==> config.mk <==
export PLATFORM = asap7
export DESIGN_NAME = rv_stream_fifo
export DESIGN_NICKNAME = d
export VERILOG_FILES = /design/src/rtl/rv_dpram.sv /design/src/rtl/rv_stream_fifo.sv
export SDC_FILE = /design/constraint.sdc
export NUM_CORES = 1
export LEC_CHECK = 0
export BUFFER_PORTS_ARGS = -buffer_cell BUFx2_ASAP7_75t_R
export CORE_ASPECT_RATIO = 0.7
export CORE_UTILIZATION = 56
export CORNER = WC
export CTS_CLUSTER_SIZE = 14
export DETAILED_ROUTE_END_ITERATION = 10
export GPL_TIMING_DRIVEN = 0
export HOLD_SLACK_MARGIN = 3.0
export PLACE_DENSITY = 0.78
export SLEW_MARGIN = 10
export SYNTH_ARGS = -nofsm -noshare
export SYNTH_HDL_FRONTEND = slang
export SYNTH_HIERARCHICAL = 1
export SYNTH_MINIMUM_KEEP_SIZE = 0
export SYNTH_SLANG_ARGS = --single-unit
==> constraint.sdc <==
# times in ps, capacitances in fF
create_clock -name clk -period 530 [get_ports clk]
set_input_delay 106 -clock clk [delete_from_list [all_inputs] [get_ports clk]]
set_output_delay 106 -clock clk [all_outputs]
set_load 0.5 [all_outputs]
==> src/rtl/rv_dpram.sv <==
// Simple two-port RAM: one synchronous write port and one registered read port.
// The read register holds its last value whenever rd_en is low.
module rv_dpram #(
  parameter int WIDTH = 32,
  parameter int DEPTH = 16
) (
  input  logic                     clk,
  input  logic                     wr_en,
  input  logic [$clog2(DEPTH)-1:0] wr_addr,
  input  logic [WIDTH-1:0]         wr_data,
  input  logic                     rd_en,
  input  logic [$clog2(DEPTH)-1:0] rd_addr,
  output logic [WIDTH-1:0]         rd_data
);

  function automatic int clog2(input int value);
    int result;
    result = 0;
    for (int i = 0; i < 32; i++) begin
      if ((1 << result) < value) result = result + 1;
    end
    return result;
  endfunction

  localparam int AW = clog2(DEPTH);

  logic [WIDTH-1:0] mem [DEPTH];

  always_ff @(posedge clk) begin
    if (wr_en) mem[wr_addr] <= wr_data;
  end

  always_ff @(posedge clk) begin
    if (rd_en) rd_data <= mem[rd_addr];
  end

  logic [AW-1:0] unused_aw;
  assign unused_aw = wr_addr ^ rd_addr;

endmodule

==> src/rtl/rv_stream_fifo.sv <==
// Ready/valid stream FIFO built around rv_dpram; the RAM read register doubles
// as the first-word-fall-through output stage, so count = RAM entries + out_valid.
module rv_stream_fifo #(
  parameter int WIDTH = 32,
  parameter int DEPTH = 16
) (
  input  logic                   clk,
  input  logic                   rst,
  input  logic                   in_valid,
  output logic                   in_ready,
  input  logic [WIDTH-1:0]       in_data,
  output logic                   out_valid,
  input  logic                   out_ready,
  output logic [WIDTH-1:0]       out_data,
  output logic [$clog2(DEPTH):0] count
);

  function automatic int clog2(input int value);
    int result;
    result = 0;
    for (int i = 0; i < 32; i++) begin
      if ((1 << result) < value) result = result + 1;
    end
    return result;
  endfunction

  localparam int AW = clog2(DEPTH);
  localparam logic [AW:0] MEM_FULL = (AW+1)'(DEPTH);

  logic [AW-1:0] wr_ptr;
  logic [AW-1:0] rd_ptr;
  logic [AW:0]   mem_cnt;
  logic          wr_fire;
  logic          rd_issue;

  assign in_ready = (mem_cnt < MEM_FULL);
  assign wr_fire  = in_valid && in_ready;
  // mem_cnt excludes the word being written this edge, so a read never races its write
  assign rd_issue = (mem_cnt != '0) && (!out_valid || out_ready);
  assign count    = mem_cnt + (AW+1)'(out_valid);

  always_ff @(posedge clk or posedge rst) begin
    if (rst) begin
      wr_ptr    <= '0;
      rd_ptr    <= '0;
      mem_cnt   <= '0;
      out_valid <= 1'b0;
    end else begin
      if (wr_fire)  wr_ptr <= wr_ptr + AW'(1);
      if (rd_issue) rd_ptr <= rd_ptr + AW'(1);
      case ({wr_fire, rd_issue})
        2'b10:   mem_cnt <= mem_cnt + (AW+1)'(1);
        2'b01:   mem_cnt <= mem_cnt - (AW+1)'(1);
        default: mem_cnt <= mem_cnt;
      endcase
      if (rd_issue)       out_valid <= 1'b1;
      else if (out_ready) out_valid <= 1'b0;
    end
  end

  rv_dpram #(
    .WIDTH(WIDTH),
    .DEPTH(DEPTH)
  ) u_ram (
    .clk    (clk),
    .wr_en  (wr_fire),
    .wr_addr(wr_ptr),
    .wr_data(in_data),
    .rd_en  (rd_issue),
    .rd_addr(rd_ptr),
    .rd_data(out_data)
  );

endmodule

==> asap7_excerpts/config.mk <==
# Some lines of asap7/config.mk
# A value set with ?= is a default, which the design's own settings replace.
export DONT_USE_CELLS          = *x1p*_ASAP7* *xp*_ASAP7*
export DONT_USE_CELLS          += SDF* ICG*
export IO_PLACER_H             ?= M4
export IO_PLACER_V             ?= M5
export MIN_ROUTING_LAYER       ?= M2
export MIN_CLK_ROUTING_LAYER   ?= M4
export MAX_ROUTING_LAYER       ?= M7
==> asap7_excerpts/tech.lef <==
# Some lines of asap7/lef/asap7_tech_1x_201209.lef
LAYER M1
  TYPE ROUTING ;
  DIRECTION VERTICAL ;
  PITCH 0.036 ;
  WIDTH 0.018 ;
END M1
LAYER M2
  TYPE ROUTING ;
  DIRECTION HORIZONTAL ;
  WIDTH 0.018 ;
  PITCH 0.045 0.036 ;
END M2
LAYER M3
  TYPE ROUTING ;
  DIRECTION VERTICAL ;
  PITCH 0.036 ;
  WIDTH 0.018 ;
END M3
LAYER M4
  TYPE ROUTING ;
  DIRECTION HORIZONTAL ;
  PITCH 0.048 ;
  WIDTH 0.024 ;
END M4
LAYER M5
  TYPE ROUTING ;
  DIRECTION VERTICAL ;
  PITCH 0.048 ;
  WIDTH 0.024 ;
END M5
LAYER M6
  TYPE ROUTING ;
  DIRECTION HORIZONTAL ;
  PITCH 0.064 ;
  WIDTH 0.032 ;
END M6
LAYER M7
  TYPE ROUTING ;
  DIRECTION VERTICAL ;
  PITCH 0.064 ;
  WIDTH 0.032 ;
  TYPE ROUTING ;
  DIRECTION VERTICAL ;
END M7
# Some lines of asap7/lef/asap7sc7p5t_28_R_1x_220121a.lef
SITE asap7sc7p5t
  CLASS CORE ;
  SIZE 0.054 BY 0.270 ;
END asap7sc7p5t
==> asap7_excerpts/setRC.tcl <==
# Some lines of asap7/setRC.tcl
# Resistance in kohm and capacitance in fF, per um of wire. Final timing uses extracted values instead.
set_layer_rc -layer M2 -resistance 4.62311E-02 -capacitance 1.84542E-01
set_layer_rc -layer M3 -resistance 3.63251E-02 -capacitance 1.53955E-01
set_layer_rc -layer M4 -resistance 2.03083E-02 -capacitance 1.89434E-01
set_layer_rc -layer M5 -resistance 1.93005E-02 -capacitance 1.71593E-01
set_layer_rc -layer M6 -resistance 1.18619E-02 -capacitance 1.76146E-01
set_layer_rc -layer M7 -resistance 1.25311E-02 -capacitance 1.47030E-01
set_wire_rc -signal -resistance 3.23151E-02 -capacitance 1.73323E-01
set_wire_rc -clock -resistance 5.13971E-02 -capacitance 1.44549E-01
==> asap7_excerpts/cells.lib <==
/* An excerpt, not the whole library; the values are those that the flow read. Cells: for some kinds
   of gate, the type with the most total area after synthesis of the first run. Some cells of the
   worst setup path after layout of the first run are included. Delay tables are given for some arcs
   of that path, cut to the rows and columns near its slews and loads. All files have the units and
   conditions of the first. Other cells, attributes and tables are omitted. */
/* asap7/lib/NLDM/asap7sc7p5t_AO_RVT_SS_nldm_211120.lib.gz */
library (asap7sc7p5t_AO_RVT_SS_nldm_211120) {
  delay_model : table_lookup;
  capacitive_load_unit (1,ff);
  leakage_power_unit : "1pW";
  time_unit : "1ps";
  voltage_unit : "1V";
  nom_temperature : 100;
  nom_voltage : 0.63;
  operating_conditions (PVT_0P63V_100C) {
    process : 1;
    temperature : 100;
    voltage : 0.63;
  }
  cell (AO21x1_ASAP7_75t_R) {
    area : 0.08748;
    leakage_power () {
      value : 1595.57;
    }
    pin (Y) {
      direction : output;
      function : "(A1 * A2) + (B)";
    }
    pin (A1) {
      direction : input;
      capacitance : 0.514506;
      rise_capacitance : 0.514506;
      fall_capacitance : 0.50706;
    }
    pin (A2) {
      direction : input;
      capacitance : 0.528252;
      rise_capacitance : 0.528014;
      fall_capacitance : 0.528252;
    }
    pin (B) {
      direction : input;
      capacitance : 0.529141;
      rise_capacitance : 0.525341;
      fall_capacitance : 0.529141;
    }
  }
}
/* asap7/lib/NLDM/asap7sc7p5t_INVBUF_RVT_SS_nldm_220122.lib.gz */
library (asap7sc7p5t_INVBUF_RVT_SS_nldm_211120) {
  lu_table_template (delay_template_7x7_x1) {
    variable_1 : input_net_transition;
    variable_2 : total_output_net_capacitance;
  }
  cell (BUFx3_ASAP7_75t_R) {
    area : 0.08748;
    pin (Y) {
      direction : output;
      function : "A";
      timing () {
        related_pin : "A";
        timing_sense : positive_unate;
        timing_type : combinational;
        cell_fall (delay_template_7x7_x1) {
          index_1 ("5, 10, 20");
          index_2 ("1.44, 2.88, 5.76");
          values ( \
            "24.8193, 28.1881, 33.8516", \
            "26.432, 29.8185, 35.4588", \
            "30.0864, 33.4763, 39.1304" \
          );
        }
      }
    }
    pin (A) {
      direction : input;
      capacitance : 0.587707;
      rise_capacitance : 0.587656;
      fall_capacitance : 0.587707;
    }
  }
}
/* asap7/lib/NLDM/asap7sc7p5t_SEQ_RVT_SS_nldm_220123.lib */
library (asap7sc7p5t_SEQ_RVT_SS_nldm_220123) {
  lu_table_template (delay_template_7x7) {
    variable_1 : input_net_transition;
    variable_2 : total_output_net_capacitance;
  }
  cell (DFFASRHQNx1_ASAP7_75t_R) {
    area : 0.37908;
    pin (QN) {
      direction : output;
      function : "IQN";
      timing () {
        related_pin : "CLK";
        timing_sense : non_unate;
        timing_type : rising_edge;
        cell_fall (delay_template_7x7) {
          index_1 ("5, 10, 20");
          index_2 ("0.72, 1.44, 2.88, 5.76");
          values ( \
            "80.3453, 89.6984, 103.894, 124.444", \
            "82.1774, 91.5516, 105.75, 126.286", \
            "85.879, 95.2297, 109.433, 129.978" \
          );
        }
      }
    }
    pin (CLK) {
      direction : input;
      capacitance : 0.433982;
      rise_capacitance : 0.433982;
      fall_capacitance : 0.433396;
    }
    pin (D) {
      direction : input;
      capacitance : 0.527811;
      rise_capacitance : 0.527811;
      fall_capacitance : 0.521693;
    }
    pin (RESETN) {
      direction : input;
      capacitance : 0.704025;
      rise_capacitance : 0.704025;
      fall_capacitance : 0.701066;
    }
    pin (SETN) {
      direction : input;
      capacitance : 1.02641;
      rise_capacitance : 1.02641;
      fall_capacitance : 1.0259;
    }
    ff (IQN,IQNN) {
      clear : "!SETN";
      clocked_on : "CLK";
      next_state : "!D";
      preset : "!RESETN";
    }
  }
  cell (DFFHQNx1_ASAP7_75t_R) {
    area : 0.2916;
    leakage_power () {
      value : 3148.24;
    }
    pin (QN) {
      direction : output;
      function : "IQN";
    }
    pin (CLK) {
      direction : input;
      capacitance : 0.446638;
      rise_capacitance : 0.446567;
      fall_capacitance : 0.446638;
    }
    pin (D) {
      direction : input;
      capacitance : 0.524726;
      rise_capacitance : 0.524726;
      fall_capacitance : 0.518657;
    }
    ff (IQN,IQNN) {
      clocked_on : "CLK";
      next_state : "!D";
    }
  }
}
/* asap7/lib/NLDM/asap7sc7p5t_SIMPLE_RVT_SS_nldm_211120.lib.gz */
library (asap7sc7p5t_SIMPLE_RVT_SS_nldm_211120) {
  lu_table_template (delay_template_7x7_x1) {
    variable_1 : input_net_transition;
    variable_2 : total_output_net_capacitance;
  }
  cell (NAND2x1_ASAP7_75t_R) {
    area : 0.08748;
    leakage_power () {
      value : 1019.9;
    }
    pin (Y) {
      direction : output;
      function : "(!A) + (!B)";
    }
    pin (A) {
      direction : input;
      capacitance : 0.924899;
      rise_capacitance : 0.924899;
      fall_capacitance : 0.89242;
    }
    pin (B) {
      direction : input;
      capacitance : 0.924444;
      rise_capacitance : 0.924352;
      fall_capacitance : 0.924444;
    }
  }
  cell (NOR2x1_ASAP7_75t_R) {
    area : 0.08748;
    leakage_power () {
      value : 1352.53;
    }
    pin (Y) {
      direction : output;
      function : "(!A * !B)";
      timing () {
        related_pin : "B";
        timing_sense : negative_unate;
        timing_type : combinational;
        cell_rise (delay_template_7x7_x1) {
          index_1 ("20, 40");
          index_2 ("0.72, 1.44");
          values ( \
            "16.5138, 21.2471", \
            "20.4932, 26.8619" \
          );
        }
      }
    }
    pin (A) {
      direction : input;
      capacitance : 0.940205;
      rise_capacitance : 0.913092;
      fall_capacitance : 0.940205;
    }
    pin (B) {
      direction : input;
      capacitance : 0.955654;
      rise_capacitance : 0.955654;
      fall_capacitance : 0.953931;
    }
  }
  cell (OR2x2_ASAP7_75t_R) {
    area : 0.08748;
    pin (Y) {
      direction : output;
      function : "(A) + (B)";
      timing () {
        related_pin : "B";
        timing_sense : positive_unate;
        timing_type : combinational;
        cell_fall (delay_template_7x7_x1) {
          index_1 ("20, 40");
          index_2 ("1.44, 2.88, 5.76");
          values ( \
            "38.7949, 44.0292, 52.6406", \
            "45.0362, 50.2291, 58.7949" \
          );
        }
      }
    }
    pin (A) {
      direction : input;
      capacitance : 0.473034;
      rise_capacitance : 0.464643;
      fall_capacitance : 0.473034;
    }
    pin (B) {
      direction : input;
      capacitance : 0.486821;
      rise_capacitance : 0.486821;
      fall_capacitance : 0.485815;
    }
  }
}
**After elaboration in Yosys (flattened, before gate mapping)**

Memory sizes are Yosys's and may differ from the RTL's. A register that Yosys moved wholly into a read port is not among the register bits.
Index checks and enable logic that the tools add are counted.

- Register bits after elaboration: 14
- Bits in writable memories: 512
- Input bits: 36
- Output and inout port bits: 39
- Logic and storage cells: 25
- Memories: 1

Memories:

| name | words | bits a word | read ports | clocked after memory_dff | write ports | RTL line | source |
|---|---|---|---|---|---|---|---|
| u_ram.mem | 16 | 32 | 1 | 1 | 1 | rv_dpram.sv:27 | `logic [WIDTH-1:0] mem [DEPTH];` |

- Add/subtract/negate cells: 5
- Order comparisons: 1
- Eq/ne operators: 2
- Mux-type cells: 5
- Reduce and logical (&&, ||, !) cells: 7

Operators with widths:

| cell | count |
|---|---|
| $pmux 5 s2 | 1 |
| $add 4x1->4 const B | 2 |
| $add 5x1->5 | 1 |
| $add 5x1->5 const B | 1 |
| $lt 5x5->1 const B | 1 |
| $reduce_bool 5->1 | 1 |
| $sub 5x1->5 const B | 1 |
| $mux 1 | 4 |
| $reduce_bool 2->1 | 2 |
| $eq 2x1->1 const B | 1 |
| $eq 2x2->1 const B | 1 |
| $logic_and 1x1->1 | 2 |
| $logic_not 1->1 | 1 |
| $logic_or 1x1->1 | 1 |

**Depth between registers and ports, before layout**

Gate-level depths: netlist of the first run.

- Word-level depth: 5
- Gate-level depth with buffers: 10
- Gate-level depth less buffers: 10

**Hierarchy**

Netlist of the first run, hierarchy kept.

Modules (own cells, without submodules):

| module | instances | cells each | area an instance (µm²) | seq. area each (µm²) |
|---|---|---|---|---|
| rv_dpram | 1 | 2,710 | 349.453 | 158.630 |
| rv_stream_fifo | 1 | 81 | 12.101 | 5.307 |

**Least setup slack after synthesis of the first run**

No wires, ideal clock.

- Path kind: register to register
- Start: register mem_cnt[4]
- End: register mem_cnt[3]
- Library setup time: 40.6 ps
- Arrival time: 507.1 ps
- Required time: 489.4 ps
- Path slack: -17.8 ps
- Stages on the path, launching flop included: 11
- Path buffers: 0
- Period minus slack after synthesis: 547.8 ps
- Cells stage by stage: DFFASRHQNx1 > NAND2x2 > INVx5 > OR3x2 > INVx1 > FAx1 > INVx1 > FAx1 > NOR2x1 > AO32x1 > XNOR2x1

- Longest elaborated chain between the ends: 4
- Elaborated cells on any way between the ends: 8
- Classes of those cells: order compare (1); eq/ne (2); mux (1); reduce/logical (4)

Ends and longest elaborated chain:

| what | RTL line | source |
|---|---|---|
| start: declaration | rv_stream_fifo.sv:32 | `logic [AW:0] mem_cnt;` |
| start signal: assignment | rv_stream_fifo.sv:52 | `2'b10: mem_cnt <= mem_cnt + (AW+1)'(1);` |
| start signal: assignment | rv_stream_fifo.sv:53 | `2'b01: mem_cnt <= mem_cnt - (AW+1)'(1);` |
| start signal: assignment | rv_stream_fifo.sv:54 | `default: mem_cnt <= mem_cnt;` |
| $lt 5x5->1 (*) | rv_stream_fifo.sv:36 | `assign in_ready = (mem_cnt < MEM_FULL);` |
| $logic_and 1x1->1 (*) | rv_stream_fifo.sv:37 | `assign wr_fire = in_valid && in_ready;` |
| net wr_fire | rv_stream_fifo.sv:33 | `logic wr_fire;` |
| $eq 2x1->1 or $eq 2x2->1 (tied branches) | rv_stream_fifo.sv:51 | `case ({wr_fire, rd_issue})` |
| $pmux 5 s2 or $reduce_bool 2->1 (tied branches) | -- |  |

The timed path passes the listed nets; every way through them passes the cells marked *.
A chain may end at the register's enable or synchronous reset.

**Worst setup path in the final report of the first run**

- Start: register mem_cnt[0]
- End: output count[4]

- Longest elaborated chain between the ends: 1

Ends and longest elaborated chain:

| what | RTL line | source |
|---|---|---|
| $add 5x1->5 | rv_stream_fifo.sv:40 | `assign count = mem_cnt + (AW+1)'(out_valid);` |
| end: declaration | rv_stream_fifo.sv:15 | `output logic [$clog2(DEPTH):0] count` |

No other way between the ends.

**Use of the excerpt's cells after synthesis of the first run**

Cells by type:

| cell type | count | area of all instances (µm²) |
|---|---|---|
| DFFHQNx1 | 544 | 158.630 |
| AO21x1 | 565 | 49.426 |
| NOR2x1 | 521 | 45.577 |
| NAND2x1 | 325 | 28.431 |
| DFFASRHQNx1 | 14 | 5.307 |
| BUFx3 | 43 | 3.762 |
| OR2x2 | 10 | 0.875 |
| types not in the excerpt (34) | 769 | 69.547 |
| total | 2,791 | 361.555 |

**Worst setup path after layout of the first run, arc by arc**

Extracted parasitics: loads include the wires, and delays are computed at the effective capacitance, not at the whole load.

- Path kind: register to output
- Clock arrival at the launching flip-flop: 141.0 ps

Arc by arc:

| cell type | pins | edges | wire delay to the input (ps) | input transition (ps) | output load (fF) | arc delay (ps) | arrival at the output (ps) |
|---|---|---|---|---|---|---|---|
| DFFASRHQNx1 | CLK -> QN | rise -> fall | 0.0 | 18.5 | 2.31 | 103.1 | 244.1 |
| OR3x1 | A -> Y | fall -> fall | 0.3 | 55.0 | 1.16 | 55.7 | 300.1 |
| OR2x2 | B -> Y | fall -> fall | 0.1 | 23.9 | 2.05 | 42.1 | 342.3 |
| NOR2x1 | B -> Y | fall -> rise | 0.2 | 20.8 | 0.93 | 18.0 | 360.5 |
| XNOR2x2 | B -> Y | rise -> fall | 0.1 | 23.3 | 0.74 | 54.1 | 414.7 |
| BUFx3 | A -> Y | fall -> fall | 0.1 | 15.1 | 0.82 | 26.8 | 441.6 |

- Arrival time: 441.7 ps
- Required time: 424.0 ps
- Path slack: -17.7 ps

==> results of run 1 <==
==> how the worst min path moves through the flow <==
| stage | startpoint | to | slack (ps) | cells past startpoint |
|---|---|---|---|---|
| finish | rst | rd_ptr[1]$_DFFE_PP0P_ | 10 | 2 |
| CTS | rst | rd_ptr[1]$_DFFE_PP0P_ | 3 | 2 |
| detailed placement | u_ram/rd_data[13]$_DFFE_PP_ | u_ram/rd_data[13]$_DFFE_PP_ | 104 | 2 |
| global route | in_data[1] | u_ram/mem[11][1]$_DFFE_PP_ | 8 | 2 |
| global placement | u_ram/rd_data[13]$_DFFE_PP_ | u_ram/rd_data[13]$_DFFE_PP_ | 103 | 2 |
| floorplan | mem_cnt[0]$_DFFE_PP0P_ | mem_cnt[0]$_DFFE_PP0P_ | 99 | 1 |
==> registers in the layout, indices dropped and copies added (netlist names) <==
signal,count
u_ram/rd_data,32
wr_ptr,4
mem_cnt,5
out_valid,1
u_ram/mem,512
rd_ptr,4
==> cells in the mapped netlist (2+ instances only) <==
| cell | number | share of area |
|---|---|---|
| AND2x2 | 43 | 0.010 |
| AND2x4 | 2 | 0.00081 |
| AND3x1 | 12 | 0.0029 |
| AND4x1 | 4 | 0.0011 |
| AO21x1 | 565 | 0.14 |
| AO222x2 | 6 | 0.0029 |
| AO33x2 | 50 | 0.020 |
| AOI21x1 | 2 | 0.00065 |
| BUFx12f | 2 | 0.0015 |
| BUFx2 | 193 | 0.039 |
| BUFx3 | 43 | 0.010 |
| BUFx4f | 4 | 0.0013 |
| BUFx6f | 20 | 0.0081 |
| DFFASRHQNx1 | 14 | 0.015 |
| DFFHQNx1 | 544 | 0.44 |
| FAx1 | 2 | 0.0011 |
| INVx1 | 176 | 0.021 |
| INVx4 | 2 | 0.00048 |
| NAND2x1 | 325 | 0.079 |
| NOR2x1 | 521 | 0.13 |
| OA211x2 | 147 | 0.047 |
| OA21x2 | 8 | 0.0023 |
| OAI21x1 | 7 | 0.0023 |
| OAI22x1 | 6 | 0.0024 |
| OR2x2 | 10 | 0.0024 |
| OR3x1 | 7 | 0.0017 |
| OR4x1 | 51 | 0.014 |
| XNOR2x1 | 4 | 0.0019 |
| XNOR2x2 | 7 | 0.0031 |
| XOR2x2 | 3 | 0.0013 |
==> layout by cell type (no fill, tap or decap), types with 6 or more instances in the layout <==
cell         Yosys  layout
NAND2x1        325     323
AO21x1         565     565
AND3x1          12      12
INVx1          176     169
DFFASRHQNx1     14      14
OR4x1           51      51
OAI22x1          6       6
BUFx16f          0      42
DFFHQNx1       544     544
OA211x2        147     147
BUFx12f          2      13
BUFx3           43      52
OAI21x1          7       7
BUFx6f          20      32
BUFx2          193     259
AO33x2          50      50
XNOR2x2          7       7
OR2x2           10      10
NOR2x1         521     520
BUFx4f           4      18
TIEHIx1          1      14
OA21x2           8       8
AO222x2          6       6
AND2x2          43      42
OR3x1            7       7
==> logic make-up after synthesis <==
group	after synthesis	share of synthesized area
and+or+nand+nor	981	0.241
AOI/OAI and AO/OA	793	0.216
DFF	558	0.453
buffers and inverters	442	0.0823
xor gates and xnor gates	14	0.00637
adders and majority gates	2	0.00113
other	1	0.000121
==> final cells by class <==
| class | instances | area, um2 |
|---|---|---|
| inverters | 180 | 8.24 |
| clock buffers | 50 | 14.6 |
| multi-input cells | 1790 | 168 |
| repair buffers | 123 | 9.58 |
| clock inverters | 1 | 0.146 |
| tie cells | 14 | 0.612 |
| fillers | 3008 | 243 |
| flip-flops and latches | 558 | 164 |
| well taps | 196 | 5.72 |
| plain buffers | 248 | 23.8 |
==> where the power goes <==
| part | leakage (nW) | switching, mW | internal (mW) | total, mW |
|---|---|---|---|---|
| Combinational | 2290 | 1.12 | 1.26 | 2.38 |
| Sequential | 1810 | 0.368 | 1.89 | 2.26 |
| Clock | 320 | 0.352 | 0.457 | 0.809 |
| Total | 4420 | 1.84 | 3.61 | 5.45 |
==> layer usage <==
metal / track usage / vias up
M6: 0.000410 / 4
M5: 0.0268 / 30
M2: 0.371 / 14100
M3: 0.272 / 2600
M4: 0.0938 / 287
M7: 0.00225 / -
M1: - / 9504
==> what timing repair did <==
action,in CTS,in global routing
gates resized for setup,82,63
gates cloned,0,3
pin swaps,16,44
setup buffers,25,22
endpoints found under the setup margin,174,190
==> stage by stage <==
stage,setup slack [ps],hold WS [ps],util,setup TNS (ps)
after floorplan,1.82,99.4,-,0
after global placement,-96.5,103,0.585,-2096
after detailed placement,-97.7,104,0.585,-2189
after CTS,-32.6,3.40,0.615,-44.4
after global routing,-35.2,7.76,0.619,-91.4
final,-17.7,9.79,0.619,-25.9
==> reports/qor.json, run 1 <==
{
  "outcome": {"value": "finished with violations"},
  "violations": {"value": "negative setup slack"},
  "total_global_route_track_usage": {"value": 0.155},
  "final-instance-count-excl-fill": {"value": 3160},
  "cp.buffers_inverters": {"value": 1},
  "number_of_levels_in_the_clock_h_tree": {"value": 2},
  "timing_worst_setup_path_type": {"value": "reg -> out"},
  "syn_area_per_cell": {"value": 0.130, "unit": "um2"},
  "startpoint": {"value": "mem_cnt[0]$_DFFE_PP0P_"},
  "drc_errors": {"value": 0},
  "cp_cell_sequence": {"value": "OR3x1 -> OR2x2 -> NOR2x1 -> XNOR2x2 -> BUFx3"},
  "synth-async-reset-ratio": {"value": 0.0251},
  "ys_seq_elements": {"value": 558},
  "critical_path_max_stage_delay": {"value": 103, "unit": "ps"},
  "avgRoutedWirePerCell": {"value": 3.16, "unit": "um"},
  "synth.lib_cells_used.distinct": {"value": 41},
  "globalRoute.totalOverflow": {"value": 0},
  "fmaxAchievable": {"value": 1.83, "unit": "GHz"},
  "worst_reg2reg_startpoint": {"value": "mem_cnt[4]$_DFFE_PP0P_"},
  "top_signal_layer_used": {"value": "M7"},
  "place.port_buffers": {"value": 74},
  "dieHeight": {"value": 23.3, "unit": "um"},
  "synth.yosys.seq_area_share": {"value": 0.453},
  "grt_pass1_vias": {"value": 22800},
  "antenna_cells_inserted": {"value": 0},
  "final_net_count": {"value": 2998},
  "die_width": {"value": 32.4, "unit": "um"},
  "clkTransAtPathRegs": {"value": 19, "unit": "ps"},
  "vias_per_std_cell": {"value": 8.39},
  "holdCritPathClass": {"value": "in -> async"},
  "clk-insertion-delay-late": {"value": 142, "unit": "ps"},
  "detail_route.wirelength": {"value": 9.97, "unit": "mm"},
  "finalHoldViolations": {"value": 0},
  "tritoncts_clock_tree": {"value": "done"},
  "grt_setup_unrepaired": {"value": "true"},
  "power_leakage": {"value": 4420, "unit": "nW"},
  "fp.dieArea": {"value": 753, "unit": "um2"},
  "setup_viol": {"value": 5},
  "worst-path-max-fanout": {"value": 3},
  "post_synth_inst_count": {"value": 2791},
  "drt-m2-wl": {"value": 3.48, "unit": "mm"},
  "rrSetupSlack": {"value": -2, "unit": "ps"},
  "r2r-end": {"value": "u_ram/mem[8][13]$_DFFE_PP_"},
  "start_util": {"value": 0.567},
  "maxSlewViolCount": {"value": 0},
  "cp.required": {"value": 424, "unit": "ps"},
  "fin_area": {"value": 395, "unit": "um2"},
  "placed_cells": {"value": 3074},
  "worstSetupPathDepth": {"value": 5},
  "tritoncts.num_buffers": {"value": 45},
  "post-route-min-period": {"value": 548, "unit": "ps"},
  "yosysWarningCount": {"value": 33},
  "crit_arrival": {"value": 442, "unit": "ps"},
  "cp_delay_by_family_top": {"value": "simple AND/OR/NAND/NOR gates"},
  "finalPower": {"value": 5.45, "unit": "mW"},
  "num_vias": {"value": 26500},
  "cts-root-buf": {"value": "BUFx8"},
  "synth_ff_type": {"value": "DFFHQNx1"},
  "route.m4.wl": {"value": 2.05, "unit": "mm"},
  "finalWeightedCongestion": {"value": 0.684},
  "worst_setup_path_start_kind": {"value": "register"},
  "crit_slowest_cell": {"value": "DFFASRHQNx1"},
  "postPlaceCellArea": {"value": 373, "unit": "um2"},
  "critical_path.endpoint": {"value": "count[4]"},
  "ff2ff_path_depth": {"value": 9},
  "post_route_clock_period_utilization": {"value": 1.03},
  "max-cap-violations": {"value": 0},
  "crit_end_element": {"value": "primary output"},
  "post_cts_hold_buffer_count": {"value": 0},
  "ant_nets": {"value": 0},
  "detailedRoute.firstIterationViolations": {"value": 907},
  "grt_start_max_net_pins": {"value": 16},
  "vdd.ir_drop.worst": {"value": 0.00567, "unit": "V"},
  "syn-cell-area": {"value": 362, "unit": "um2"},
  "placement_rows": {"value": 78},
  "power-per-cell-area": {"value": 13800, "unit": "nW/um2"},
  "routed-wl-m3": {"value": 4.13, "unit": "mm"},
  "slew_headroom": {"value": 0.441},
  "fraction_of_final_layout_cells_sized_beyond_drive_strength_1": {"value": 0.242},
  "detailed_place_hpwl": {"value": 7.20, "unit": "mm"},
  "worst_slack": {"value": -17.7, "unit": "ps"},
  "tightest_slew": {"value": 179, "unit": "ps"},
  "clock_path_buffers": {"value": 3},
  "drtPass1Iterations": {"value": 6},
  "clkSinkCount": {"value": 558},
  "area_added_between_synthesis_and_finish": {"value": 9.15, "unit": "%"},
  "timing.clock.skew": {"value": 14.9, "unit": "ps"},
  "floorplan.core_area": {"value": 638, "unit": "um2"},
  "io_pins": {"value": 75},
  "grt_pass1_wl": {"value": 14.0, "unit": "mm"}
}
(Power assumes the default switching activity.)
==> run 2: changes to the inputs <==
--- a/config.mk
+++ b/config.mk
@@ -7,13 +7,14 @@
 export LEC_CHECK = 0
 export BUFFER_PORTS_ARGS = -buffer_cell BUFx2_ASAP7_75t_R
 export CORE_ASPECT_RATIO = 0.7
-export CORE_UTILIZATION = 56
+export CORE_UTILIZATION = 50
 export CORNER = WC
 export CTS_CLUSTER_SIZE = 14
 export DETAILED_ROUTE_END_ITERATION = 10
 export GPL_TIMING_DRIVEN = 0
 export HOLD_SLACK_MARGIN = 3.0
-export PLACE_DENSITY = 0.78
+export MAX_ROUTING_LAYER = M5
+export PLACE_DENSITY = 0.71
 export SLEW_MARGIN = 10
 export SYNTH_ARGS = -nofsm -noshare
 export SYNTH_HDL_FRONTEND = slang
==> run 2 against run 1 <==
  * The run still ends with negative setup slack unresolved
  * Routed wire length grew 4.4%
  * Non-clock buffer count grew 21
  * Register-to-register slack lost 7 ps
  * Global-route usage grew 3.3 points
  * Critical path type unchanged
  * Worst setup slack lost 2.5 ps
  * Power grew 1.4%
  * Sequential share of layout area shrank 0.41 points
  * Cell count grew 1.1%
  * Clock skew grew 1.6 ps
  * Critical path depth is the same
  * First-iteration DRC count shrank 26%
==> reports/qor.json, run 2 (same netlist as run 1, synthesis figures left out) <==
{
  "setup_viol": {"value": 6},
  "worst-path-max-fanout": {"value": 3},
  "outcome": {"value": "finished with violations"},
  "placement_rows": {"value": 83},
  "post-route-min-period": {"value": 550, "unit": "ps"},
  "largest_reg_flops": {"value": 512},
  "startpoint": {"value": "mem_cnt[0]$_DFFE_PP0P_"},
  "grt_start_max_net_pins": {"value": 16},
  "tritoncts.num_buffers": {"value": 45},
  "crit_slowest_cell": {"value": "DFFASRHQNx1"},
  "clkTransAtPathRegs": {"value": 19, "unit": "ps"},
  "place.port_buffers": {"value": 74},
  "power_leakage": {"value": 4510, "unit": "nW"},
  "drt-m2-wl": {"value": 3.93, "unit": "mm"},
  "antenna_cells_inserted": {"value": 0},
  "io_pins": {"value": 75},
  "vias_per_std_cell": {"value": 8.41},
  "maxSlewViolCount": {"value": 0},
  "area_added_between_synthesis_and_finish": {"value": 10.2, "unit": "%"},
  "route.m4.wl": {"value": 1.89, "unit": "mm"},
  "total_switching_power": {"value": 1.87, "unit": "mW"},
  "grt_pass1_wl": {"value": 14.4, "unit": "mm"},
  "fin_area": {"value": 399, "unit": "um2"},
  "timing_worst_setup_path_type": {"value": "reg -> out"},
  "finalWeightedCongestion": {"value": 0.747},
  "finalHoldViolations": {"value": 0},
  "power-per-cell-area": {"value": 13900, "unit": "nW/um2"},
  "share_clk_of_total_power": {"value": 0.146},
  "start_util": {"value": 0.503},
  "cts-root-buf": {"value": "BUFx8"},
  "max-cap-violations": {"value": 0},
  "dieHeight": {"value": 24.5, "unit": "um"},
  "crit_arrival": {"value": 444, "unit": "ps"},
  "timing.clock.skew": {"value": 16.5, "unit": "ps"},
  "cp_cell_sequence": {"value": "OR3x1 -> OR2x2 -> NOR2x1 -> XNOR2x2 -> BUFx3"},
  "die_width": {"value": 34.1, "unit": "um"},
  "grt_setup_unrepaired": {"value": "true"},
  "fmaxAchievable": {"value": 1.82, "unit": "GHz"},
  "top_register": {"value": "u_ram/mem"},
  "fraction_of_final_layout_cells_sized_beyond_drive_strength_1": {"value": 0.247},
  "finalHoldWorstSlack": {"value": 7.69, "unit": "ps"},
  "final_common_cell": {"value": "AO21x1"},
  "worst_slack": {"value": -20.2, "unit": "ps"},
  "num_vias": {"value": 26900},
  "drtPass1Iterations": {"value": 4},
  "vdd.ir_drop.worst": {"value": 0.00524, "unit": "V"},
  "worst_setup_path_start_kind": {"value": "register"},
  "comb_power_share": {"value": 0.445},
  "switching_share": {"value": 0.337},
  "final_cell_mix": {"value": "AO21x1, DFFHQNx1, NOR2x1, NAND2x1, BUFx2"},
  "drc_errors": {"value": 0},
  "routed-wl-m3": {"value": 4.41, "unit": "mm"},
  "postPlaceCellArea": {"value": 374, "unit": "um2"},
  "layout_top_registers": {"value": "u_ram/mem (512), u_ram/rd_data (32), mem_cnt (5)"},
  "fp.dieArea": {"value": 836, "unit": "um2"},
  "clk-insertion-delay-late": {"value": 144, "unit": "ps"},
  "total_global_route_track_usage": {"value": 0.188},
  "power.internal": {"value": 3.66, "unit": "mW"},
  "finalPower": {"value": 5.53, "unit": "mW"},
  "avgRoutedWirePerCell": {"value": 3.26, "unit": "um"},
  "holdCritPathClass": {"value": "in -> async"},
  "grt_pass1_vias": {"value": 22600},
  "ant_nets": {"value": 0},
  "crit_end_element": {"value": "primary output"},
  "post_route_clock_period_utilization": {"value": 1.04},
  "detailedRoute.firstIterationViolations": {"value": 671},
  "tightest_slew": {"value": 178, "unit": "ps"},
  "clock_path_buffers": {"value": 3},
  "clkSinkCount": {"value": 558},
  "seq_power_share": {"value": 0.409},
  "critical_path_max_stage_delay": {"value": 102, "unit": "ps"},
  "globalRoute.totalOverflow": {"value": 0},
  "worst_reg2reg_startpoint": {"value": "mem_cnt[2]$_DFFE_PP0P_"},
  "tritoncts_clock_tree": {"value": "done"},
  "cp.required": {"value": 424, "unit": "ps"},
  "floorplan.core_area": {"value": 719, "unit": "um2"},
  "detailed_place_hpwl": {"value": 7.48, "unit": "mm"},
  "detail_route.wirelength": {"value": 10.4, "unit": "mm"},
  "slew_headroom": {"value": 0.443},
  "number_of_levels_in_the_clock_h_tree": {"value": 2},
  "post_cts_hold_buffer_count": {"value": 0},
  "violations": {"value": "negative setup slack"},
  "final_net_count": {"value": 3020}
}
[run 2: cell count changes in the layout (fill, tap and decap cells not counted), sizes merged]
cell | previous run | this run
BUF | 421 | 442
INV | 181 | 182
[run 2: what timing repair did]
action	in CTS	in global routing
gates cloned	1	8
setup endpoints to repair	158	209
resized for setup	114	76
pin swaps	21	61
setup buffers	29	35
[run 2: final timing paths]
kind	cells after the start	to	slack, ps
max in group asynchronous	2	wr_ptr[3]$_DFFE_PP0P_	477
hold reg to reg	2	u_ram/rd_data[13]$_DFFE_PP_	105
min in group clk	2	u_ram/mem[11][0]$_DFFE_PP_	14
setup / recovery	5	count[4]	-20
hold / removal	2	rd_ptr[1]$_DFFE_PP0P_	8
setup reg to reg	10	u_ram/rd_data[18]$_DFFE_PP_	-9
[run 2: layer usage]
metal | track usage | part of all wire | vias to the layer above
M5 | 0.0164 | 0.016 | 0
M6 | - | 0 | 0
M7 | - | 0 | -
M2 | 0.378 | 0.38 | 14600
M3 | 0.257 | 0.42 | 2509
M1 | - | - | 9544
M4 | 0.0592 | 0.18 | 193
[run 2: per-stage QoR]
stage	worst slack, ps	setup TNS (ps)	instances	utilization
floorplan	1.82	0	2804	-
global placement	-105	-2451	3086	0.520
detailed placement	-109	-2577	3086	0.520
CTS	-30.1	-37.4	3167	0.548
global route	-33.8	-172	3194	0.554
finish	-20.2	-54.6	3194	0.554
[run 2: layout make-up]
cell class,instances,area (um2)
Buffer,247,25.0
Inverter,180,8.28
Tie cell,14,0.612
Fill cell,3466,320
Clock inverter,1,0.146
Sequential cell,558,164
Clock buffer,50,14.6
Tap cell,208,6.07
Timing Repair inverter,1,0.0875
Multi-Input combinational cell,1790,168
Timing Repair Buffer,145,11.8
[run 2: critical path, delay by kind of cell, from the launching register on]
family,cells,cell delay [ps]
flip-flops,1,102
buffers and inverters,1,27
XOR/XNOR,1,54
AND/OR/NAND/NOR,3,118
[run 2: power groups by stage]
| stage | clock [mW] | combinational [mW] | sequential [mW] |
|---|---|---|---|
| finish | 0.808 | 2.46 | 2.26 |
| global route | 0.837 | 2.54 | 2.28 |
| CTS | 0.805 | 2.37 | 2.26 |
| detailed placement | 0 | 2.26 | 2.29 |
| global placement | 0 | 2.24 | 2.28 |
| floorplan | 0 | 1.85 | 2.24 |
==> run 3: changes to the inputs <==
--- a/config.mk
+++ b/config.mk
@@ -7,14 +7,14 @@
 export LEC_CHECK = 0
 export BUFFER_PORTS_ARGS = -buffer_cell BUFx2_ASAP7_75t_R
 export CORE_ASPECT_RATIO = 0.7
-export CORE_UTILIZATION = 50
+export CORE_UTILIZATION = 56
 export CORNER = WC
 export CTS_CLUSTER_SIZE = 14
 export DETAILED_ROUTE_END_ITERATION = 10
 export GPL_TIMING_DRIVEN = 0
 export HOLD_SLACK_MARGIN = 3.0
 export MAX_ROUTING_LAYER = M5
-export PLACE_DENSITY = 0.71
+export PLACE_DENSITY = 0.78
 export SLEW_MARGIN = 10
 export SYNTH_ARGS = -nofsm -noshare
 export SYNTH_HDL_FRONTEND = slang
==> run 3 against run 2 <==
  * The flow still finishes with violations (negative setup slack)
  * Critical path depth stayed put
  * Register-to-register slack gained 7 ps
  * Worst setup slack improved by 2.1 ps
  * Critical path type unchanged
  * Core utilization up 6.5 points
  * Cell count fell by 0.91%
  * Clock skew decreased by 1.9 ps
  * Worst hold slack better by 2.3 ps
==> reports/qor.json, run 3 (same netlist as run 1, synthesis figures left out) <==
{
  "cp.required": {"value": 424, "unit": "ps"},
  "timing_worst_setup_path_type": {"value": "reg -> out"},
  "cts-root-buf": {"value": "BUFx8"},
  "fin_area": {"value": 395, "unit": "um2"},
  "top_register": {"value": "u_ram/mem"},
  "drt-m2-wl": {"value": 3.52, "unit": "mm"},
  "globalRoute.totalOverflow": {"value": 0},
  "tritoncts.num_buffers": {"value": 45},
  "grt_pass1_vias": {"value": 22700},
  "worst-path-max-fanout": {"value": 3},
  "layout_top_registers": {"value": "u_ram/mem (512), u_ram/rd_data (32), mem_cnt (5)"},
  "tightest_slew": {"value": 178, "unit": "ps"},
  "crit_arrival": {"value": 442, "unit": "ps"},
  "clk-insertion-delay-late": {"value": 142, "unit": "ps"},
  "maxSlewViolCount": {"value": 0},
  "routed-wl-m3": {"value": 4.18, "unit": "mm"},
  "vias_per_std_cell": {"value": 8.37},
  "ant_nets": {"value": 0},
  "outcome": {"value": "finished with violations"},
  "fraction_of_final_layout_cells_sized_beyond_drive_strength_1": {"value": 0.243},
  "power_leakage": {"value": 4430, "unit": "nW"},
  "detailedRoute.firstIterationViolations": {"value": 875},
  "num_vias": {"value": 26500},
  "die_width": {"value": 32.4, "unit": "um"},
  "avgRoutedWirePerCell": {"value": 3.16, "unit": "um"},
  "tritoncts_clock_tree": {"value": "done"},
  "total_global_route_track_usage": {"value": 0.202},
  "post-route-min-period": {"value": 548, "unit": "ps"},
  "finalHoldWorstSlack": {"value": 9.95, "unit": "ps"},
  "dp_slack": {"value": -97.7, "unit": "ps"},
  "floorplan.core_area": {"value": 638, "unit": "um2"},
  "grt_pass1_wl": {"value": 14.1, "unit": "mm"},
  "fp.dieArea": {"value": 753, "unit": "um2"},
  "worst_slack": {"value": -18.2, "unit": "ps"},
  "grt_setup_unrepaired": {"value": "true"},
  "number_of_levels_in_the_clock_h_tree": {"value": 2},
  "postPlaceCellArea": {"value": 373, "unit": "um2"},
  "finalHoldViolations": {"value": 0},
  "final_common_cell": {"value": "AO21x1"},
  "io_pins": {"value": 75},
  "placement_rows": {"value": 78},
  "area_added_between_synthesis_and_finish": {"value": 9.30, "unit": "%"},
  "finalWeightedCongestion": {"value": 0.787},
  "detail_route.wirelength": {"value": 10.0, "unit": "mm"},
  "drtPass1Iterations": {"value": 6},
  "final_cell_mix": {"value": "AO21x1, DFFHQNx1, NOR2x1, NAND2x1, BUFx2"},
  "drc_errors": {"value": 0},
  "route.m4.wl": {"value": 2.07, "unit": "mm"},
  "holdCritPathClass": {"value": "in -> async"},
  "setup_viol": {"value": 7},
  "grt_start_max_net_pins": {"value": 16},
  "post_cts_hold_buffer_count": {"value": 0},
  "clkSinkCount": {"value": 558},
  "power-per-cell-area": {"value": 13800, "unit": "nW/um2"},
  "slew_headroom": {"value": 0.443},
  "antenna_cells_inserted": {"value": 0},
  "top_signal_layer_used": {"value": "M5"},
  "violations": {"value": "negative setup slack"},
  "worst_setup_path_start_kind": {"value": "register"},
  "fmaxAchievable": {"value": 1.82, "unit": "GHz"},
  "clkTransAtPathRegs": {"value": 19, "unit": "ps"},
  "start_util": {"value": 0.567},
  "place.port_buffers": {"value": 74},
  "post_route_clock_period_utilization": {"value": 1.03},
  "dieHeight": {"value": 23.3, "unit": "um"},
  "largest_reg_flops": {"value": 512},
  "clock_path_buffers": {"value": 3},
  "max-cap-violations": {"value": 0},
  "timing.clock.skew": {"value": 14.6, "unit": "ps"},
  "vdd.ir_drop.worst": {"value": 0.00571, "unit": "V"},
  "detailed_place_hpwl": {"value": 7.20, "unit": "mm"},
  "final_net_count": {"value": 3003},
  "crit_end_element": {"value": "primary output"}
}
==> run 3: cell count changes in the layout (fill, tap and decap cells not counted), moves of 2 or more <==
| cell | delta |
|---|---|
| BUFx4f | -3 |
| INVx5 | +2 |
| BUFx3 | -6 |
| INVx6 | -2 |
| BUFx2 | +2 |
| BUFx4 | +2 |
| BUFx6f | -4 |
| BUFx12f | -7 |
==> run 3: worst paths after layout <==
path                                              from                           to  slack, ps  cells after the start
setup reg to reg                 rd_ptr[0]$_DFFE_PP0P_  u_ram/rd_data[11]$_DFFE_PP_         -3                      8
setup / recovery                mem_cnt[0]$_DFFE_PP0P_                     count[4]        -18                      5
hold reg to reg            u_ram/rd_data[13]$_DFFE_PP_  u_ram/rd_data[13]$_DFFE_PP_        104                      2
min in group clk                            in_data[1]   u_ram/mem[15][1]$_DFFE_PP_         15                      2
hold / removal                                     rst        rd_ptr[1]$_DFFE_PP0P_         10                      2
max in group asynchronous                          rst       mem_cnt[4]$_DFFE_PP0P_        475                      2
==> run 3: routing by layer <==
metal,track usage,vias to the layer above
M1,-,9514
M2,0.372,14100
M3,0.274,2607
M4,0.0932,259
M5,0.0248,0
M6,-,0
M7,-,-
==> run 3: area by class of cell <==
class	count	area (um2)
tie	14	0.612
timing repair buffer	127	9.89
multi-input combinational	1790	168
clock buffer	50	14.6
buffer	249	24.0
fill	3001	243
clock inverter	1	0.146
tap	196	5.72
sequential	558	164
inverter	180	8.24
==> run 3: where the power goes <==
group | internal (mW) | switching (mW)
clock network | 0.457 | 0.351
logic | 1.27 | 1.13
registers | 1.89 | 0.368
total | 3.62 | 1.85
==> run 3: worst max-delay path: stages (launching register included) <==
cell and delay [ps]:
DFFASRHQNx1 103, OR3x1 56, OR2x2 42, NOR2x1 18
XNOR2x2 54, BUFx3 27
==> run 3: stage by stage <==
step	util	power [mW]	TNS, ps	std cells
after floorplan	-	4.09	0	2804
after global placement	0.585	4.49	-2099	3074
after detailed placement	0.585	4.53	-2191	3074
after CTS	0.615	5.39	-44.6	3150
after global routing	0.619	5.59	-91.6	3165
final	0.619	5.47	-34.2	3165
==> run 3: timing repair <==
| action | CTS | global route |
|---|---|---|
| setup endpoints to repair | 174 | 190 |
| gates resized for setup | 83 | 62 |
| setup buffers | 25 | 24 |
| pin swaps | 16 | 40 |
| hold endpoints to repair | 0 | 0 |
| cloned | 0 | 4 |
